[config.mk]
export PLATFORM = ihp-sg13g2
export DESIGN_NAME = rf_wb_scoreboard
export DESIGN_NICKNAME = d
export VERILOG_FILES = /design/src/rtl/rv_pkg.sv /design/src/rtl/wb_arbiter.sv /design/src/rtl/rf_wb_scoreboard.sv
export SDC_FILE = /design/constraint.sdc
export NUM_CORES = 1
export LEC_CHECK = 0
export BUFFER_PORTS_ARGS = -buffer_cell sg13g2_buf_2
export CORE_UTILIZATION = 40
export CTS_BUF_LIST = sg13g2_buf_4
export DETAILED_ROUTE_END_ITERATION = 10
export PLACE_DENSITY = 0.79
export SLEW_MARGIN = 15
export SYNTH_ARGS = -nofsm -noshare
export SYNTH_HDL_FRONTEND = slang
export SYNTH_SLANG_ARGS = --single-unit
[constraint.sdc]
create_clock -name clk -period 1.2 [get_ports clk]
set_input_delay 0.12 -clock clk [delete_from_list [all_inputs] [get_ports clk]]
set_output_delay 0.12 -clock clk [all_outputs]
set_load 0.01 [all_outputs]
[src/rtl/rv_pkg.sv]
// Shared integer register file definitions: index/data widths, the x0 index,
// the writeback request bundle and a one-hot helper for scoreboard updates.
package rv_pkg;

    localparam int REG_IDX_W = 5;
    localparam int XLEN      = 32;
    localparam int NUM_REGS  = 32;

    localparam logic [REG_IDX_W-1:0] REG_ZERO = 5'd0;

    typedef struct packed {
        logic                 valid;
        logic [REG_IDX_W-1:0] addr;
        logic [XLEN-1:0]      data;
    } wb_req;

    // x0 never becomes pending, so its one-hot encoding is all zeros.
    function automatic logic [NUM_REGS-1:0] reg_onehot(input logic [REG_IDX_W-1:0] idx);
        logic [NUM_REGS-1:0] onehot;
        onehot      = '0;
        onehot[idx] = 1'b1;
        onehot[0]   = 1'b0;
        return onehot;
    endfunction

endpackage

[src/rtl/wb_arbiter.sv]
// Two-source writeback arbiter: src0 has priority unless src1 has been
// starved for STARVE_LIMIT cycles; the winner is registered onto the RF port.
module wb_arbiter
    import rv_pkg::*;
#(
    parameter int STARVE_LIMIT = 4,
    parameter int CNT_W        = 4
) (
    input  logic                 clk,
    input  logic                 rst_n,
    input  wb_req                wb0,
    input  wb_req                wb1,
    output logic                 wb0_ready,
    output logic                 wb1_ready,
    output logic                 rf_w_en,
    output logic [REG_IDX_W-1:0] rf_w_addr,
    output logic [XLEN-1:0]      rf_w_data
);

    localparam logic [CNT_W-1:0] LIMIT = CNT_W'(STARVE_LIMIT);

    logic [CNT_W-1:0]     starve_cnt_q, starve_cnt_d;
    logic                 rf_w_en_q, rf_w_en_d;
    logic [REG_IDX_W-1:0] rf_w_addr_q, rf_w_addr_d;
    logic [XLEN-1:0]      rf_w_data_q, rf_w_data_d;
    logic                 force_grant;
    logic                 hs0, hs1;

    // The ready equations make the two handshakes mutually exclusive, so the
    // write register never has to choose between two winners.
    always_comb begin
        force_grant  = (starve_cnt_q == LIMIT);
        wb0_ready    = !force_grant;
        wb1_ready    = force_grant | !wb0.valid;
        hs0          = wb0.valid & wb0_ready;
        hs1          = wb1.valid & wb1_ready;

        starve_cnt_d = starve_cnt_q;
        if (hs1) begin
            starve_cnt_d = '0;
        end else if (wb1.valid && !wb1_ready && (starve_cnt_q != LIMIT)) begin
            starve_cnt_d = starve_cnt_q + 1'b1;
        end

        rf_w_en_d   = 1'b0;
        rf_w_addr_d = rf_w_addr_q;
        rf_w_data_d = rf_w_data_q;
        if (hs1) begin
            rf_w_en_d   = (wb1.addr != REG_ZERO);
            rf_w_addr_d = wb1.addr;
            rf_w_data_d = wb1.data;
        end else if (hs0) begin
            rf_w_en_d   = (wb0.addr != REG_ZERO);
            rf_w_addr_d = wb0.addr;
            rf_w_data_d = wb0.data;
        end
    end

    always_ff @(posedge clk or negedge rst_n) begin
        if (!rst_n) begin
            starve_cnt_q <= '0;
            rf_w_en_q    <= 1'b0;
            rf_w_addr_q  <= '0;
            rf_w_data_q  <= '0;
        end else begin
            starve_cnt_q <= starve_cnt_d;
            rf_w_en_q    <= rf_w_en_d;
            rf_w_addr_q  <= rf_w_addr_d;
            rf_w_data_q  <= rf_w_data_d;
        end
    end

    assign rf_w_en   = rf_w_en_q;
    assign rf_w_addr = rf_w_addr_q;
    assign rf_w_data = rf_w_data_q;

endmodule

[src/rtl/rf_wb_scoreboard.sv]
// Register file writeback control: per-register pending scoreboard with
// RAW/WAW issue stall, plus the two-source writeback arbiter.
module rf_wb_scoreboard
    import rv_pkg::*;
#(
    parameter int STARVE_LIMIT = 4,
    parameter int CNT_W        = 4
) (
    input  logic                 clk,
    input  logic                 rst_n,
    input  logic                 issue_valid,
    input  logic                 issue_rs1_en,
    input  logic [REG_IDX_W-1:0] issue_rs1,
    input  logic                 issue_rs2_en,
    input  logic [REG_IDX_W-1:0] issue_rs2,
    input  logic                 issue_rd_en,
    input  logic [REG_IDX_W-1:0] issue_rd,
    output logic                 issue_stall,
    input  logic                 wb0_valid,
    input  logic [REG_IDX_W-1:0] wb0_addr,
    input  logic [XLEN-1:0]      wb0_data,
    output logic                 wb0_ready,
    input  logic                 wb1_valid,
    input  logic [REG_IDX_W-1:0] wb1_addr,
    input  logic [XLEN-1:0]      wb1_data,
    output logic                 wb1_ready,
    output logic                 rf_w_en,
    output logic [REG_IDX_W-1:0] rf_w_addr,
    output logic [XLEN-1:0]      rf_w_data,
    output logic [NUM_REGS-1:0]  pending
);

    wb_req               wb0_req, wb1_req;
    logic [NUM_REGS-1:0] pending_q, pending_d;
    logic [NUM_REGS-1:0] set_vec, clr_vec;
    logic                issue_accept;

    always_comb begin
        wb0_req = '{valid: wb0_valid, addr: wb0_addr, data: wb0_data};
        wb1_req = '{valid: wb1_valid, addr: wb1_addr, data: wb1_data};
    end

    wb_arbiter #(
        .STARVE_LIMIT (STARVE_LIMIT),
        .CNT_W        (CNT_W)
    ) u_arb (
        .clk       (clk),
        .rst_n     (rst_n),
        .wb0       (wb0_req),
        .wb1       (wb1_req),
        .wb0_ready (wb0_ready),
        .wb1_ready (wb1_ready),
        .rf_w_en   (rf_w_en),
        .rf_w_addr (rf_w_addr),
        .rf_w_data (rf_w_data)
    );

    // Hazards use only the registered vector; a same-cycle commit still stalls,
    // and the set is applied after the clear so a newer producer stays pending.
    always_comb begin
        issue_stall  = issue_valid & ((issue_rs1_en & pending_q[issue_rs1]) |
                                      (issue_rs2_en & pending_q[issue_rs2]) |
                                      (issue_rd_en  & pending_q[issue_rd]));
        issue_accept = issue_valid & !issue_stall;
        set_vec      = (issue_accept & issue_rd_en) ? reg_onehot(issue_rd) : '0;
        clr_vec      = rf_w_en ? reg_onehot(rf_w_addr) : '0;
        pending_d    = (pending_q & ~clr_vec) | set_vec;
        pending_d[0] = 1'b0;
    end

    always_ff @(posedge clk or negedge rst_n) begin
        if (!rst_n) begin
            pending_q <= '0;
        end else begin
            pending_q <= pending_d;
        end
    end

    assign pending = pending_q;

endmodule

After elaboration in Yosys (flattened, before gate mapping)
Index checks and enable logic that the tools add are counted.
W data, S select, Z words.
Cells by class
  $add $sub $neg: 1
  $lt $le $gt $ge: 6
  equal/unequal tests: 2
  muxes and demuxes: 20
  bitwise operators: 14
  reductions and logical operators: 12
Operator list (number)
  $mux W32: 4
  $and A32 B32 Y32: 1
  $not A32 Y32: 1
  $or A32 B32 Y32: 1
  $lt A5 B6 Y1 const B: 4
  $bmux W1 S5: 3
  $demux W1 S5: 2
  $ge A5 B1 Y1 const B: 2
  $mux W5: 2
  $reduce_bool A5 Y1: 2
  $and A1 B1 Y1: 8
  $mux W4: 2
  $mux W1: 7
  $add A4 B1 Y4 const B: 1
  $eq A4 B3 Y1 const B: 1
  $logic_and A1 B1 Y1: 4
  $logic_not A1 Y1: 4
  $ne A4 B3 Y1 const B: 1
  $reduce_bool A2 Y1: 2
  $or A1 B1 Y1: 3
Storage, ports and cells
  flip-flop bits (word level): 73
  bits of input ports: 97
  output and inout bits: 73
  logic and storage cells: 60

Depth between registers and ports, before layout
Gate-level depths: netlist of the first run.
  depth after elaboration: 11
  mapped depth: 11
  gate-level depth less buffers: 7

Modules after synthesis
Synthesis of the first run repeated with hierarchy kept, for this count alone.
Second synthesis, totals
  cells, all modules: 443
  area total of the unflattened synthesis: 8683.6 µm²
Modules (own cells, without submodules)
  rf_wb_scoreboard: times used 1, cells an instance 287, area an instance 4748.2 µm², seq. area each 1518.7 µm²
  wb_arbiter: times used 1, cells an instance 156, area an instance 3935.4 µm², seq. area each 2057.5 µm²

Worst setup path after synthesis of the first run
OpenSTA, ideal clock, no wires.
  path type: register to register
  start point: reg pending_q[31] (netlist: pending[31])
  end point: reg pending_q[13] (netlist: pending[13])
  setup time: 129 ps
  data arrival time: 1191 ps
  required time: 1071 ps
  path slack: -120 ps
  stages on the path, launching flop included: 10
  path buffers: 2
  clock period less this slack: 1320 ps
  cells stage by stage: dfrbpq_1 -> mux4_1 -> and2_1 -> a21o_1 -> nor4_2 -> and3_1 -> buf_8 -> buf_16 -> nand3_1 -> o21ai_1
Between the ends
  longest elaborated chain between the ends: 11
  elaborated cells between the ends (all ways): 17
  those cells by class: mux: 7; bitwise: 9; reduce/logical: 1
Ends and longest elaborated chain
  from (decl): line rf_wb_scoreboard.sv:34  | logic [NUM_REGS-1:0] pending_q, pending_d;
  from (signal assigned): line rf_wb_scoreboard.sv:75  | pending_q <= pending_d;
  $bmux W1 S5 (on tied branches): line rf_wb_scoreboard.sv:61, rf_wb_scoreboard.sv:62
  $mux W1 (on tied branches): line rf_wb_scoreboard.sv:61, rf_wb_scoreboard.sv:62
  $and A1 B1 Y1 (on tied branches): line rf_wb_scoreboard.sv:61, rf_wb_scoreboard.sv:62
  $or A1 B1 Y1: line rf_wb_scoreboard.sv:61  | issue_stall = issue_valid & ((issue_rs1_en & pending_q[issue_rs1]) |
  $or A1 B1 Y1 *: line rf_wb_scoreboard.sv:62  | (issue_rs2_en & pending_q[issue_rs2]) |
  $and A1 B1 Y1 *: line rf_wb_scoreboard.sv:61
  $logic_not A1 Y1 *: line rf_wb_scoreboard.sv:64  | issue_accept = issue_valid & !issue_stall;
  $and A1 B1 Y1 *: line rf_wb_scoreboard.sv:64
  $and A1 B1 Y1 *: line rf_wb_scoreboard.sv:65  | set_vec = (issue_accept & issue_rd_en) ? reg_onehot(issue_rd) : '0;
  $mux W32 *: line rf_wb_scoreboard.sv:65
  $or A32 B32 Y32 *: line rf_wb_scoreboard.sv:67  | pending_d = (pending_q & ~clr_vec) | set_vec;
  net pending_d[13]: line rf_wb_scoreboard.sv:34
The timed path passes the listed nets; every way through them passes the cells marked *. The select of a mux whose other input is x is not followed.
A chain may end at the register's enable or synchronous reset.

Worst setup path after layout of the first run
  start point: reg pending_q[2] (netlist: pending[2])
  end point: out issue_stall
Between the ends
  longest elaborated chain between the ends: 6
  elaborated cells between the ends (all ways): 12
  those cells by class: mux: 6; bitwise: 6
Ends and longest elaborated chain
  $bmux W1 S5 (on tied branches): line rf_wb_scoreboard.sv:61, rf_wb_scoreboard.sv:62
  $mux W1 (on tied branches): line rf_wb_scoreboard.sv:61, rf_wb_scoreboard.sv:62
  $and A1 B1 Y1 (on tied branches): line rf_wb_scoreboard.sv:61, rf_wb_scoreboard.sv:62
  $or A1 B1 Y1: line rf_wb_scoreboard.sv:61
  $or A1 B1 Y1 *: line rf_wb_scoreboard.sv:62
  $and A1 B1 Y1 *: line rf_wb_scoreboard.sv:61
  to (decl): line rf_wb_scoreboard.sv:18  | output logic issue_stall,
Every way passes the cells marked *; elsewhere a longest branch is shown, timed or not. The select of a mux whose other input is x is not followed.

==> results of run 1 <==
[routing by layer]
metal   share of wire [%]  GRT usage, %  vias to the layer above
Metal1                  -             -                     2546
Metal5                  0             0                        -
Metal2                 48          23.5                     2518
Metal4                5.8         0.141                        0
Metal3                 47          16.1                      271
[area by class of cell]
| type | count | area share, % |
|---|---|---|
| Clock inverter | 15 | 0.685 |
| Inverter | 9 | 0.411 |
| Timing Repair Buffer | 388 | 33.0 |
| Sequential cell | 73 | 30.4 |
| Multi-Input combinational cell | 356 | 33.4 |
| Clock buffer | 17 | 2.07 |
| Tie cell | 1 | 0.0609 |
[cell usage after synthesis]
cell type and instances:
buf_4 4, buf_16 4, or2_1 2, nor2b_1 8, a21o_1 6, or3_1 1
o21ai_1 69, nand3_1 35, nor3_2 2, and4_1 1, nor3_1 3, and3_2 1
mux4_1 22, nand3b_1 4, buf_8 10, nor2b_2 1, a21oi_1 79, nor4_1 2
and3_1 2, nand2b_1 8, buf_2 4, a22oi_1 5, nor4_2 1, a221oi_1 2
nor2_1 43, nand2_1 7, nand4_1 1, and2_1 44, tielo 1, buf_1 29
dfrbpq_1 73, inv_1 9, mux2_1 7
[state kept, by name (all words and copies together), names as in the netlist]
name and flops:
u_arb.rf_w_addr 5, u_arb.rf_w_en 1, pending 31, u_arb.starve_cnt_q 4, u_arb.rf_w_data 32
[cells by family (layout without fill, tap and decap cells)]
family                 Yosys count  count (layout)  share of synthesized area (%)
buffers and inverters           60             429                           9.28
AOI/OAI and AO/OA              161             161                           18.1
DFF                             73              73                           43.0
and+or+nand+nor                166             166                           17.9
muxes                           29              29                           11.6
other                            1               1                         0.0874
[through the flow]
stage / util [%] / power [mW] / worst slack (ns)
5_1_grt: 59.4 / 10.6 / -0.432
4_1_cts: 56.9 / 9.85 / -0.340
6_report: 59.4 / 10.1 / -0.342
3_5_place_dp: 53.0 / 8.39 / -0.419
2_1_floorplan: - / 6.49 / -0.0839
3_3_place_gp: 52.9 / 8.21 / -0.357
[power breakdown]
part / switching [mW] / internal (mW) / total [mW]
Sequential: 0.607 / 4.44 / 5.05
Combinational: 1.75 / 2.12 / 3.87
Clock: 0.593 / 0.553 / 1.15
[worst max path at each step]
stage	slack, ns	cells after the start	to	startpoint
floorplan	-0.08	9	pending[13]	pending[31]
global placement	-0.36	11	pending[11]	issue_rd[1]
detailed placement	-0.42	11	pending[6]	issue_rd[1]
CTS	-0.34	9	issue_stall	pending[8]
global route	-0.43	9	issue_stall	pending[8]
finish	-0.34	9	issue_stall	pending[2]
[tightest hold or removal path: cells and delay by family]
| family | cells | cell delay [ns] |
|---|---|---|
| buf+inv | 1 | 0.05 |
| simple gates | 1 | 0.03 |
| compound gates | 1 | 0.04 |
[timing repair]
action,4_1_cts,5_1_grt
hold buffers,9,21
pin swaps,23,18
setup buffers,14,8
endpoints found under the setup margin,33,41
endpoints found under the hold margin,9,21
resized for setup,36,12
==> run_results.csv, run 1 <==
group,metric,value,unit
run_status,status,"finished, violations left",
run_status,failed_checks,"fanout limit, setup timing",
job,maxCapViolCount,0,
worst_setup_path,crit_type,"flip-flop to output port",
routing,dr_total_vias,5335,
final_layout,diodes,0,
synthesis,syn_area,8310,sq um
synthesis,synth.top_cell.area_share,43.0,%
final_layout,nets,943,
cts,cts_tree,"done",
worst_setup_path,cp_data_required_time,1.08,ns
routing,post_drt_wl_per_cell,29.1,um
sta,period_minus_slack,1.54,ns
sta,skew,0.00825,ns
sta,whs,0.0209,ns
worst_setup_path,cp_max_fo,5,
routing,firstDrtPassIters,5,
sta,fmax,0.649,GHz
global_route,antenna_found_initial,0,
sta,slew_headroom,86.9,%
placed_design,dpl.cell_count,777,
cts,clock_sinks,73,
final_layout,multiInputGateArea,3980,sq um
sta,tightestPinTransition,0.330,ns
global_route,grt_max_degree,17,
placed_design,io_buffers,168,
cts,clk_latency,0.29,ns
cts,cts_buffers,17,
cts,cts_max_level,4,
worst_setup_path,cpMostUsedCell,"a21oi_2",
final_layout,layout_commonest_cell,"buf_2",
sta,drv_slew,0,
final_layout,final_cell_mix,"185 x buf_2, 145 x buf_1, 76 x a21oi_1",
routing,metal2_length,11900,um
routing,wl_metal3,11600,um
floorplanning,fp.dieArea,32100,sq um
synthesis,ys_types,33,
placed_design,place.gp.congestion,0.642,
worst_setup_path,critPathArrivalTime,1.42,ns
global_route,grt_pass1_vias,5121,
worst_setup_path,rrSetupSlack,-0.33,ns
pwr,max-vdd-ir-drop,9520,uV
global_route,grt_use_total,9.75,%
final_layout,area_growth,43.5,%
cts,clockRootBuffer,"buf_4",
final_layout,finalInstanceArea,11900,sq um
worst_setup_path,max_stage_delay,0.23,ns
floorplanning,die_h,179,um
hold_path,hold_depth,3,
sta,period_share,128,%
floorplanning,ios,170,
routing,remaining_drc_errors,0,
synthesis,syn_inst,490,
hold_path,hold_path_end,"u_arb.rf_w_data[13]",
floorplanning,rows,37,
synthesis,ys_ff_latch,73,
placed_design,placed_area,10600,sq um
cts,cts_buffer_depth,2,
worst_setup_path,worst_path_max_delay_cell,"dfrbpq_2",
synthesis,yosys-top-cells-area,"dfrbpq_1 43%, mux4_1 10%, a21oi_1 8.6%, o21ai_1 7.5%, and2_1 4.8%",
sta,rsz0062_at_grt,"true",
sta,drv_fanout,1,
floorplanning,die_x,179,um
sta,tns,-8.36,ns
synthesis,yosysSeqAreaShare,43.0,%
global_route,grt_overflow,0,
worst_setup_path,cp_num_buf_inv,2,
routing,vias_per_cell,6.21,
placed_design,hpwlAfterDp,18700,um
worst_setup_path,path_delay_family,"compound AO/OA/AOI/OAI gates",
hold_path,hp-class,"input port to flip-flop",
worst_setup_path,reg2reg_from,"pending[23]",
final_layout,regArea,3620,sq um
floorplanning,nWellTaps,0,
pwr,powerDensity,845,nW/um^2
global_route,grt_pass1_wl,35400,um
routing,wl_metal4,1440,um
worst_setup_path,reg2reg_depth,9,
final_layout,instances_no_fill,859,
cts,path_clk_slew,0.04,ns
routing,final_antenna_net_count,0,
synthesis,synth_area_per_cell,17.0,sq um
sta,finalWorstSetupSlack,-0.342,ns
worst_setup_path,critPathLaunchType,"flip-flop",
pwr,leakagePower,615,nW
floorplanning,core,20100,sq um
sta,hold_viol_final,0,
worst_setup_path,cp_cell_sequence,"nor2b_1 > a22oi_1 > or2_1 > a221oi_1 > a21o_1 > buf_1 > a21oi_2 > a21oi_2 > buf_2",
final_layout,fill_cells,1018,
routing,wl,25000,um
worst_setup_path,worstReg2RegEnd,"pending[6]",
synthesis,yosysWarnings,1,
final_layout,drive_above_1_share,30.8,%
floorplanning,start_util,41.4,%
synthesis,synth_fp_nets,587,
routing,drtIter0Drc,394,
worst_setup_path,endpoint_kind,"output port",
hold_path,hold_start,"wb0_data[13]",
synthesis,yosysTopAreaCell,"dfrbpq_1",
sta,setup-violations-final,32,
Note: power is estimated with default switching activity, not from simulation.
==> run 2: changes to the inputs <==
--- a/config.mk
+++ b/config.mk
@@ -14,3 +14,4 @@
 export SYNTH_ARGS = -nofsm -noshare
 export SYNTH_HDL_FRONTEND = slang
 export SYNTH_SLANG_ARGS = --single-unit
+export TNS_END_PERCENT = 20
==> constraint.sdc (replaced) <==
create_clock -name clk -period 1.2 [get_ports clk]
set_input_delay 0.12 -clock clk [delete_from_list [all_inputs] [get_ports clk]]
set_output_delay 0.12 -clock clk [all_outputs]
set_load 0.02 [all_outputs]
==> run_results.csv, run 2 (synthesis results as in run 1) <==
group,metric,value,unit
run_status,status,"finished, violations left",
run_status,failed_checks,"fanout limit, setup timing",
floorplanning,start_util,41.4,%
hold_path,hp-class,"input port to flip-flop",
routing,remaining_drc_errors,0,
cts,clockRootBuffer,"buf_4",
cts,cts_buffers,17,
placed_design,place_ws,-0.556,ns
final_layout,area_growth,43.6,%
sta,setup-violations-final,34,
floorplanning,ios,170,
sta,rsz0062_at_grt,"true",
routing,dr_total_vias,5479,
routing,drtIter0Drc,491,
placed_design,hpwlAfterDp,19000,um
sta,period_share,132,%
final_layout,fill_cells,987,
pwr,max-vdd-ir-drop,22100,uV
final_layout,multiInputGateArea,3970,sq um
floorplanning,rows,37,
placed_design,place.gp.congestion,0.625,
cts,clk_latency,0.30,ns
routing,firstDrtPassIters,4,
placed_design,placed_area,10600,sq um
sta,finalWorstSetupSlack,-0.388,ns
sta,hold_viol_final,0,
sta,skew,0.00988,ns
final_layout,largest_reg_flops,32,
sta,period_minus_slack,1.59,ns
sta,whs,0.0246,ns
routing,final_antenna_net_count,0,
routing,wl,26400,um
final_layout,nets,943,
hold_path,hold_depth,3,
worst_setup_path,cp_data_required_time,1.08,ns
worst_setup_path,cp_max_fo,3,
cts,clock_sinks,73,
global_route,grt_max_degree,17,
global_route,antenna_found_initial,0,
final_layout,drive_above_1_share,32.1,%
worst_setup_path,endpoint_kind,"output port",
floorplanning,die_x,179,um
routing,vias_per_cell,6.38,
final_layout,diodes,0,
global_route,grt_use_total,10.5,%
floorplanning,die_h,179,um
worst_setup_path,reg2reg_depth,10,
sta,fmax,0.630,GHz
global_route,grt_pass1_vias,5341,
pwr,powerDensity,878,nW/um^2
floorplanning,nWellTaps,0,
final_layout,final_cell_mix,"197 x buf_2, 132 x buf_1, 77 x a21oi_1",
cts,path_clk_slew,0.05,ns
sta,tightestPinTransition,0.309,ns
floorplanning,fp.dieArea,32100,sq um
global_route,grt_pass1_wl,37900,um
placed_design,io_buffers,168,
job,maxCapViolCount,0,
cts,cts_buffer_depth,2,
cts,cts_tree,"done",
routing,post_drt_wl_per_cell,30.7,um
sta,drv_fanout,1,
global_route,grt_overflow,0,
worst_setup_path,crit_type,"flip-flop to output port",
final_layout,regArea,3620,sq um
floorplanning,core,20100,sq um
cts,cts_max_level,4,
sta,drv_slew,0,
worst_setup_path,critPathArrivalTime,1.47,ns
worst_setup_path,critPathLaunchType,"flip-flop",
final_layout,layout_commonest_cell,"buf_2",
final_layout,finalInstanceArea,11900,sq um
pwr,leakagePower,619,nW
sta,slew_headroom,87.7,%
run 2: metrics by stage:
stage | power (mW) | instances | util (%) | TNS, ns
4_1_cts | 10.1 | 845 | 57.7 | -8.00
3_3_place_gp | 8.49 | 770 | 52.6 | -11.08
2_1_floorplan | 6.77 | 490 | - | -2.92
3_5_place_dp | 8.66 | 772 | 52.6 | -15.95
6_report | 10.5 | 859 | 59.4 | -9.26
5_1_grt | 11.0 | 859 | 59.4 | -12.01
run 2: critical path: stages, from the launching register on:
cell,delay (ns)
dfrbpq_2,0.22
buf_8,0.08
mux2_1,0.11
nor2_2,0.04
a221oi_1,0.17
a22oi_1,0.10
o21ai_1,0.15
buf_1,0.11
a21oi_2,0.04
a21oi_2,0.08
buf_8,0.09
run 2: final timing paths:
check	endpoint	from	slack, ns
worst min register to register	u_arb.rf_w_data[9]	u_arb.rf_w_data[9]	0.35
max in group asynchronous	pending[9]	rst_n	0.69
worst max-delay path	issue_stall	pending[20]	-0.39
worst min-delay path	u_arb.rf_w_data[11]	wb0_data[11]	0.02
min in group asynchronous	pending[1]	rst_n	0.05
worst max register to register	pending[21]	pending[14]	-0.31
run 2: report_power, final:
part | switching, mW | internal, mW
sequential | 0.489 | 4.44
combinational | 2.19 | 2.19
clock | 0.615 | 0.553
run 2: area by class of cell:
class,count,area share [%]
Tie cell,1,0.0608
Clock inverter,15,0.684
Multi-Input combinational cell,356,33.3
Timing Repair Buffer,388,33.1
Clock buffer,17,2.07
Inverter,9,0.411
Sequential cell,73,30.4
run 2: per-layer routing:
layer   wire (um)  global-route usage (%)
Metal2      12300                    25.1
Metal3      12000                    17.2
Metal4       2130                   0.535
Metal5         18                       0
run 2: repair_timing:
item	in CTS	in global routing
setup buffers	16	7
endpoints found under the hold margin	25	7
hold buffers	25	7
endpoints found under the setup margin	45	61
pin swaps	10	20
gates resized for setup	32	20
